`config.mk`:
```
export PLATFORM = asap7
export DESIGN_NAME = vga_sync_decoder
export DESIGN_NICKNAME = d
export VERILOG_FILES = /design/src/rtl/vga_sync_decoder.sv
export SDC_FILE = /design/constraint.sdc
export NUM_CORES = 1
export LEC_CHECK = 0
export ABC_AREA = 1
export BUFFER_PORTS_ARGS = -buffer_cell BUFx2_ASAP7_75t_R
export CORE_ASPECT_RATIO = 0.7
export CORE_MARGIN = 0.75
export CORE_UTILIZATION = 30
export CORNER = BC
export DETAILED_ROUTE_END_ITERATION = 12
export SLEW_MARGIN = 25
export SYNTH_ARGS = -nofsm -noshare
export SYNTH_HDL_FRONTEND = slang
export SYNTH_SLANG_ARGS = --single-unit
```
`constraint.sdc`:
```
# times in ps, capacitances in fF
create_clock -name clk_25MHz -period 300 [get_ports clk_25MHz]
set_clock_uncertainty 10 [all_clocks]
set_input_delay 15 -clock clk_25MHz [delete_from_list [all_inputs] [get_ports clk_25MHz]]
set_output_delay 15 -clock clk_25MHz [all_outputs]
set_load 1 [all_outputs]
```
`src/rtl/vga_sync_decoder.sv`:
```
// Recovers pixel coordinates and a lock indication from an incoming hsync/vsync pair.
// Define VGA_DEC_ERR_CNT_EN to build the saturating loss-of-lock counter on err_count.
module vga_sync_decoder #(
    parameter int H_VISIBLE       = 640,
    parameter int H_FRONT         = 16,
    parameter int H_SYNC          = 96,
    parameter int H_BACK          = 48,
    parameter int V_VISIBLE       = 480,
    parameter int V_FRONT         = 10,
    parameter int V_SYNC          = 2,
    parameter int V_BACK          = 33,
    parameter int LOCK_FRAMES     = 2,
    parameter int SYNC_ACTIVE_LOW = 1
) (
    input  logic        clk_25MHz,
    input  logic        rst_n,
    input  logic        hsync,
    input  logic        vsync,
    output logic [15:0] x,
    output logic [15:0] y,
    output logic        video_active,
    output logic        frame_start,
    output logic        locked,
    output logic        sync_error,
    output logic [15:0] err_count
);

    localparam int H_TOTAL = H_VISIBLE + H_FRONT + H_SYNC + H_BACK;
    localparam int V_TOTAL = V_VISIBLE + V_FRONT + V_SYNC + V_BACK;
    localparam int HOFF    = H_SYNC + H_BACK;
    localparam int VOFF    = V_SYNC + V_BACK;

    localparam logic        IDLE_LEVEL = (SYNC_ACTIVE_LOW != 0) ? 1'b1 : 1'b0;
    localparam logic [11:0] H_LAST     = 12'(H_TOTAL - 1);
    localparam logic [11:0] H_TIMEOUT  = 12'(2 * H_TOTAL - 1);
    localparam logic [11:0] H_START    = 12'(HOFF);
    localparam logic [11:0] H_END      = 12'(HOFF + H_VISIBLE);
    localparam logic [10:0] V_LAST     = 11'(V_TOTAL - 1);
    localparam logic [10:0] V_TIMEOUT  = 11'(2 * V_TOTAL - 1);
    localparam logic [10:0] V_START    = 11'(VOFF);
    localparam logic [10:0] V_END      = 11'(VOFF + V_VISIBLE);
    localparam logic [7:0]  LOCK_TARGET = 8'(LOCK_FRAMES);

    typedef enum logic [1:0] {
        UNLOCKED,
        ACQUIRE,
        LOCKED
    } state_t;

    state_t      state;
    logic        hs_d;
    logic        vs_d;
    logic [11:0] h_cnt;
    logic [10:0] v_cnt;
    logic        h_seen;
    logic [7:0]  good_cnt;

    logic        hs_edge;
    logic        vs_edge;
    logic        h_fail;
    logic        v_fail;
    logic        timeout;
    logic        check_fail;

    // Edges compare the live pin against the previous sample, so a counter
    // cleared by an edge reads 0 in the very next cycle.
    assign hs_edge = (hsync ^ IDLE_LEVEL) & ~(hs_d ^ IDLE_LEVEL);
    assign vs_edge = (vsync ^ IDLE_LEVEL) & ~(vs_d ^ IDLE_LEVEL);

    assign h_fail     = hs_edge & (h_cnt != H_LAST);
    assign v_fail     = vs_edge & (v_cnt != V_LAST);
    assign timeout    = (h_cnt >= H_TIMEOUT) | (v_cnt >= V_TIMEOUT);
    assign check_fail = h_fail | v_fail | timeout;

    always_ff @(posedge clk_25MHz or negedge rst_n) begin
        if (!rst_n) begin
            hs_d   <= IDLE_LEVEL;
            vs_d   <= IDLE_LEVEL;
            h_cnt  <= '0;
            v_cnt  <= '0;
            h_seen <= 1'b0;
        end else begin
            hs_d <= hsync;
            vs_d <= vsync;
            if (hs_edge) begin
                h_cnt  <= '0;
                h_seen <= 1'b1;
            end else if (h_cnt != '1) begin
                h_cnt <= h_cnt + 12'd1;
            end
            // A vsync edge normally lands on an hsync edge; the frame restart wins.
            if (vs_edge) begin
                v_cnt <= '0;
            end else if (hs_edge && (v_cnt != '1)) begin
                v_cnt <= v_cnt + 11'd1;
            end
        end
    end

    always_ff @(posedge clk_25MHz or negedge rst_n) begin
        if (!rst_n) begin
            state      <= UNLOCKED;
            good_cnt   <= '0;
            locked     <= 1'b0;
            sync_error <= 1'b0;
        end else begin
            sync_error <= 1'b0;
            case (state)
                UNLOCKED: begin
                    if (vs_edge && h_seen) begin
                        state    <= ACQUIRE;
                        good_cnt <= '0;
                    end
                end
                ACQUIRE: begin
                    if (check_fail) begin
                        state <= UNLOCKED;
                    end else if (vs_edge) begin
                        good_cnt <= good_cnt + 8'd1;
                        if ((good_cnt + 8'd1) >= LOCK_TARGET) begin
                            state  <= LOCKED;
                            locked <= 1'b1;
                        end
                    end
                end
                LOCKED: begin
                    if (check_fail) begin
                        state      <= UNLOCKED;
                        locked     <= 1'b0;
                        sync_error <= 1'b1;
                    end
                end
                default: begin
                    state  <= UNLOCKED;
                    locked <= 1'b0;
                end
            endcase
        end
    end

    logic        h_in;
    logic        v_in;
    logic [11:0] x_off;
    logic [10:0] y_off;

    always_comb begin
        h_in         = (h_cnt >= H_START) && (h_cnt < H_END);
        v_in         = (v_cnt >= V_START) && (v_cnt < V_END);
        x_off        = h_cnt - H_START;
        y_off        = v_cnt - V_START;
        video_active = locked & h_in & v_in;
        x            = video_active ? {4'd0, x_off} : 16'd0;
        y            = video_active ? {5'd0, y_off} : 16'd0;
        frame_start  = video_active & (h_cnt == H_START) & (v_cnt == V_START);
    end

`ifdef VGA_DEC_ERR_CNT_EN
    logic lose_lock;
    assign lose_lock = (state == LOCKED) & check_fail;

    // Counts in step with the sync_error register so both change together.
    always_ff @(posedge clk_25MHz or negedge rst_n) begin
        if (!rst_n) begin
            err_count <= '0;
        end else if (lose_lock && (err_count != 16'hFFFF)) begin
            err_count <= err_count + 16'd1;
        end
    end
`else
    assign err_count = '0;
`endif

endmodule

```
# Yosys cells after proc, flatten, opt, wreduce, memory -nomap -nowiden
# Cells that the tools add are included.
# Widths: inputs -> output; s select.
# totals
inputBits	4
elab_cells	84
register_bits	38
output_inout_bits	52
# op_classes
add_sub_neg	5
order_cmp	7
n_eq_ne	15
n_bitwise	14
n_reduce_logical	11
n_mux	23
# op_table
op	count
$mux 12	3
$mux 11	3
$mux 8	3
$pmux 8 s2	1
$add 12x1->12 const B	1
$eq 12x8->1 const B	1
$ge 12x11->1 const B	1
$ge 12x8->1 const B	1
$lt 12x10->1 const B	1
$ne 12x10->1 const B	1
$ne 12x12->1 const B	1
$sub 12x8->12 const B	1
$add 11x1->11 const B	1
$eq 11x6->1 const B	1
$ge 11x11->1 const B	1
$ge 11x6->1 const B	1
$lt 11x10->1 const B	1
$ne 11x10->1 const B	1
$ne 11x11->1 const B	1
$sub 11x6->11 const B	1
$mux 2	5
$ne 2x2->1 const B	5
$add 8x1->8 const B	1
$and 1x1->1	8
other kinds (14)	30

# Depth between registers and ports, before layout
# Gate-level depths: netlist of run 1.
# logic_depth
depth_word	7
mapped_depth	12
depth_no_buf	11

# Worst setup path before layout of run 1
# OpenSTA, ideal clock, no wires.
# synth_path
path_type	reg2out
start	register v_cnt[0]
end	output port x[8]
path_slack_ps	62.0
stages_incl_launch_ff	9
required_ps	275.0
arrival_ps	213.0
n_path_buf	1
path_cell_list	DFFASRHQNx1 NOR2x2 OR4x2 NAND2x2 AND2x4 AND3x4 NOR2x2 BUFx12f AND2x4
# synth_between
elab_chain_len	4
elab_cells_between_ends	5
classes_between	order compare (2); mux (1); bitwise (1); reduce/logical (1)
# synth_rtl
item	line_no	text
start, declared	54	logic [10:0] v_cnt;
start signal, assigned	95	v_cnt <= v_cnt + 11'd1;
$ge 11x6->1 or $lt 11x10->1 (tied branches)	148	v_in = (v_cnt >= V_START) && (v_cnt < V_END);
$logic_and 1x1->1 *	148	
$and 1x1->1 *	151	video_active = locked & h_in & v_in;
named net video_active	21	output logic video_active,
$mux 12 *	152	x = video_active ? {4'd0, x_off} : 16'd0;
end, declared	19	output logic [15:0] x,
# The timed path passes the listed nets; every way through them passes the cells marked *.

# Final worst setup path of run 1
# layout_path
start	register v_cnt[1]
end	output port frame_start
# layout_between
elab_chain_len	5
elab_cells_between_ends	7
classes_between	order compare (2); eq/ne (1); bitwise (3); reduce/logical (1)
# layout_rtl
item	line_no	text
$ge 11x6->1 or $lt 11x10->1 (tied branches)	148	
$logic_and 1x1->1	148	
$and 1x1->1	151	
$and 1x1->1	154	frame_start = video_active & (h_cnt == H_START) & (v_cnt == V_START);
$and 1x1->1 *	154	
end, declared	22	output logic frame_start,
# Every way passes the cells marked *; elsewhere a longest branch is shown, timed or not.

==> results of run 1 <==
flip-flops by register name, indices dropped and copies added (netlist names):
name,flops
good_cnt,8
h_cnt,12
h_seen,1
hs_d,1
locked,1
state,2
sync_error,1
v_cnt,11
vs_d,1
power by group:
part           switching, mW  leakage (nW)  internal [mW]
clock network         0.0680         0.805         0.0815
logic                  0.161          26.1          0.112
registers             0.0356          4.02          0.171
layout make-up:
type,instances,area [µm²],area share (%)
clock buffers,8,0.991,1.82
flip-flops and latches,38,14.4,26.5
repair buffers,51,3.97,7.29
multi-input cells,255,27.5,50.6
tie cells,67,2.93,5.39
well taps,76,2.22,4.07
inverters,53,2.39,4.39
through the flow:
step | hold slack (ps) | setup WS, ps | util (%) | std cells | total power, mW
6_report | 7.36 | 8.80 | 35.3 | 548 | 0.629
5_1_grt | 8.20 | 1.27 | 35.3 | 548 | 0.654
4_1_cts | 7.85 | 1.03 | 35.0 | 543 | 0.631
3_5_place_dp | 8.14 | 29.5 | 33.6 | 519 | 0.476
3_3_place_gp | 7.88 | 33.4 | 33.6 | 519 | 0.474
2_1_floorplan | -20.8 | 62.0 | - | 452 | 0.454
cells in the mapped netlist (all sizes together), types with 12 or more instances:
master      n
NOR2       60
NAND2      53
AO21       12
AOI21      12
AND3       12
DFFASRHQN  38
BUF        39
OAI21      19
XOR2       16
AND2       29
INV        53
OA21       14
layer usage:
metal	global-route usage, %	vias up	part of all wire (%)
M7	0	-	0
M1	-	1279	-
M6	0	0	0
M3	9.37	185	41
M2	15.5	1787	47
M4	1.73	39	8.6
M5	1.41	0	2.9
worst max-delay path: cells and delay by family (launching register included):
family	cells	cell delay, ps
and+or+nand+nor	7	135
DFF	1	51
buffers and inverters	2	34
path summary, 6_finish.rpt:
check                               from     endpoint  slack [ps]  cells past startpoint
max in group asynchronous          rst_n     h_cnt[6]         216                      5
min in group clk_25MHz             vsync         vs_d           9                      5
worst max-delay path            v_cnt[1]  frame_start           9                      9
worst min register to register    h_seen       h_seen          28                      1
worst min-delay path               rst_n     v_cnt[6]           7                      4
worst max register to register  v_cnt[0]  good_cnt[1]          36                     11
timing repair:
action,in CTS,in global routing
gates resized for setup,1,1
setup buffers,4,5
pin swaps,0,2
endpoints found under the hold margin,44,0
setup endpoints to repair,17,11
hold buffers,12,0
logic make-up after synthesis:
kind of cell / Yosys count / synth area share, %
other: 2 / 0.183
AOI/OAI and AO/OA: 61 / 14.2
and+or+nand+nor: 176 / 37.4
DFF: 38 / 30.2
xor gates and xnor gates: 18 / 6.05
buffers and inverters: 92 / 11.9
==> results.cfg, run 1 <==
[status]
outcome = finished clean

[grt]
grt_pass1_wl_mm = 1.48
overflow = 0
grt_pass1_vias = 3045
grt_start_max_net_pins = 29
gr-usage-all-layers_pct = 5.69

[worst_hold_path]
hp-class = in2async

[setup_path]
cpMaxStageDelayCell = DFFASRHQNx1
worstSetupEndpointType = output pin
path_class = reg2out
required_ps = 275
crit_arrival_ps = 266
crit_fanout = 12
critPathMaxStageDelay_ps = 51
path_cells = NOR2x2 -> OR4x2 -> NAND2x2 -> AND2x4 -> AND3x4 -> NOR2x2 -> BUFx6f -> AND2x2 -> BUFx2
startpoint_type = register
crit_path_frequent_cell = NOR2x2

[detailed_routing]
drt_wl_total_um = 928
ant_nets = 0
dr_wl_m4_um = 80
drcViolationCount = 0
avgRoutedWirePerCell_um = 1.69
wl_m2_um = 438
wl_m3_um = 381
drtIter0Drc = 75
firstDrtPassIters = 2
num_vias = 3290
vias_per_cell = 6.00

[timing]
max_freq_mhz = 3430
fin_crit_sh_pct = 97.1
timing.final.hold_violations = 0
fin_crit_ps = 291
maxSlewHeadroom_pct = 64.8
finalSetupTns_ps = 0
setup_viol = 0
rsz0062_at_grt = false
maxSlewViolCount = 0
tightest_slew_ps = 113

[finish]
final_nets = 475
mostFrequentLayoutCell = NOR2x1
mostFrequentLayoutCells = NOR2x1 (53), INVx1 (48), NAND2x1 (45)
drive_above_1_share_pct = 30.9
num_antenna_cells = 0
postLayoutCellArea_um2 = 54.4
num-fill-cells = 801
syn_to_final_growth_pct = 14.1

[placement]
gp_congestion = 0.526
hpwl_um = 717
port_buffers = 26
dpl_cell_area_um2 = 51.7

[floorplanning]
initial_core_util_pct = 31.0
die_h_um = 12.0
dieArea_um2 = 200
io_pins = 56
rows = 38
die_w_um = 16.6
core_um2 = 154

[power_and_ir_drop]
pwr_density_cell_mw_per_mm2 = 11600
max-vdd-ir-drop_v = 0.00352
p_leak_nw = 30.9

[yosys]
ys_seq_elements = 38
synth_top_cell_by_area = DFFASRHQNx1
ys_types = 35
synth_area_um2 = 47.7
dominantRegCellSynth = DFFASRHQNx1
synthCells = 387
async_reset_ff_share_pct = 100
yosysSeqAreaShare_pct = 30.2
synth_area_leaders = DFFASRHQNx1 (30%), NOR2x1 (9.7%), NAND2x1 (8.3%)
avgSynthCellArea_um2 = 0.123
yosys_warnings = 1
synth.top_cell.area_share_pct = 30.2

[cts]
path_clk_slew_ps = 19
cts_buffer_depth = 2
cts_tree = built
clkLatencyLatePin_ps = 43
htree_levels = 2
cts_buffers = 5
root_buffer = BUFx4
cts.sinks = 38

[flow_run]
drv_cap = 0
Power figures use the tool's default switching activity.
==> run 2, diff against run 1 <==
Settings changed: CELL_PAD_IN_SITES_DETAIL_PLACEMENT from default to 1, CELL_PAD_IN_SITES_GLOBAL_PLACEMENT from default to 2, PLACE_DENSITY_LB_ADDON from default to 0.1.
==> run 2 against run 1 <==
Effect of this change:
- utilization is 0.27 points higher
- critical path depth is the same
- first-iteration DRC count shrank 55%
- combinational power grew 2%
- fmax increased by 0.56%
- highest routed layer unchanged
- global-route usage grew 0.96 points
- final cell count up 0.73%
- flip-flop and latch count unchanged
- non-clock buffer count grew 4
- count of clock-buffer cells in the layout fell by 1
- total power grew 2.5%
==> results.cfg, run 2 (synthesis gave the netlist of run 1 again) <==
[detailed_routing]
drtIter0Drc = 34
drcViolationCount = 0
avgRoutedWirePerCell_um = 1.94
ant_nets = 0
firstDrtPassIters = 2
vias_per_cell = 6.07
num_vias = 3352
drt_wl_total_mm = 1.07

[finish]
num_antenna_cells = 0
regMostFlops = h_cnt
mostFrequentLayoutCell = NOR2x1
fin_util_pct = 35.6
drive_above_1_share_pct = 31.5
top_regs = h_cnt (12), v_cnt (11), good_cnt (8)
largest_reg_flops = 12
final_nets = 479
final_cells = 552
syn_to_final_growth_pct = 15.0
postLayoutCellArea_um2 = 54.8
mostFrequentLayoutCells = NOR2x1 (53), INVx1 (48), NAND2x1 (45)

[power_and_ir_drop]
internal_power_mw = 0.372
power.share.switching_pct = 42.3
pwr_density_cell_mw_per_mm2 = 11800
switchingPower_mw = 0.272
p_comb_share_pct = 43.2
p_total_mw = 0.645
p_leak_nw = 31.4
max-vdd-ir-drop_v = 0.00377
clkPwrFrac_pct = 24.7
power_frac_seq_pct = 32.1

[setup_path]
required_ps = 275
startpoint_type = register
critPathLaunch = v_cnt[3]
path_cells = INVx2 -> OR4x2 -> NAND2x2 -> AND2x4 -> AND3x4 -> NOR2x2 -> BUFx6f -> AND2x4 -> BUFx2
crit_path_frequent_cell = AND2x4
critPathMaxStageDelay_ps = 48
worstSetupEndpointType = output pin
path_class = reg2out
path_buf_inv = 3
crit-reg2reg-launch = v_cnt[0]
crit_fanout = 9
critPathTopFamily = simple AND/OR/NAND/NOR gates
rrSetupSlack_ps = 36
cpMaxStageDelayCell = DFFASRHQNx1
crit_arrival_ps = 265

[worst_hold_path]
min_from = hsync
hp-class = in2reg

[floorplanning]
core_um2 = 154
die_h_um = 12.0
rows = 38
io_pins = 56
die_w_um = 16.6
dieArea_um2 = 200
initial_core_util_pct = 31.0

[timing]
tightest_slew_ps = 134
maxSlewHeadroom_pct = 58.0
fin_crit_ps = 290
timing.final.hold_violations = 0
whs_ps = 6.54
fin_crit_sh_pct = 96.5
max_freq_mhz = 3450
maxSlewViolCount = 0
setup_viol = 0

[placement]
hpwl_um = 805
dpl_cell_area_um2 = 52.0
dp.cells = 522
gp_congestion = 0.529
port_buffers = 26

[cts]
clkLatencyLatePin_ps = 44
htree_levels = 2
cts.sinks = 38
cts_buffers = 5
path_clk_slew_ps = 20
root_buffer = BUFx4
cts_tree = built
cts_buffer_depth = 2

[grt]
grt_pass1_vias = 3184
overflow = 0
grt_start_max_net_pins = 36
gr-usage-all-layers_pct = 6.65
grt_pass1_wl_mm = 1.67

[flow_run]
drv_cap = 0

[status]
outcome = finished clean
-- run 2: cell count changes in the layout (fill, tap and decap cells not counted), sizes merged --
cell,delta
INV,+1
BUF,+3
-- run 2: repair_timing --
action / in CTS / in global routing
gates resized for setup: 2 / 0
pin swaps: 2 / 1
hold endpoints to repair: 44 / 0
hold buffers: 11 / 0
setup buffers: 6 / 5
setup endpoints to repair: 16 / 13
-- run 2: per-stage QoR --
stage / setup TNS [ps] / setup WS, ps
after global placement: 0 / 28.6
after detailed placement: 0 / 24.9
final: 0 / 10.4
after floorplan: 0 / 62.0
after global routing: -0.00719 / -0.00719
after CTS: 0 / 2.28
-- run 2: layout make-up --
class / count / area [µm²]
inverters: 53 / 2.39
tie cells: 67 / 2.93
repair buffers: 55 / 4.33
well taps: 76 / 2.22
flip-flops and latches: 38 / 14.4
fillers: 964 / 99.2
clock buffers: 7 / 0.977
clock inverters: 1 / 0.0729
multi-input cells: 255 / 27.5
-- run 2: tightest hold or removal path, cell delays in order --
cell   delay, ps
BUFx2         10
BUFx2         12
BUFx2         12
BUFx2         12
BUFx2         14
-- run 2: routing by layer --
metal	up-vias	track usage, %	routed length (µm)
M3	137	10.6	424
M4	32	2.10	66
M6	0	0	0
M2	1896	18.3	552
M5	0	1.88	28
M7	-	0	0
M1	1287	-	-
-- run 2: power by group through the flow --
stage / Combinational [mW] / Clock (mW) / Sequential [mW]
global placement: 0.267 / 0 / 0.213
CTS: 0.276 / 0.164 / 0.207
floorplan: 0.246 / 0 / 0.208
finish: 0.278 / 0.159 / 0.207
global route: 0.294 / 0.169 / 0.209
detailed placement: 0.267 / 0 / 0.212
-- run 2: final timing paths --
path,to,cells after the start
max reg2reg,good_cnt[5],11
max in group asynchronous,good_cnt[3],4
min in group asynchronous,state[0],3
max,y[7],9
min reg2reg,h_seen,1
min,hs_d,5
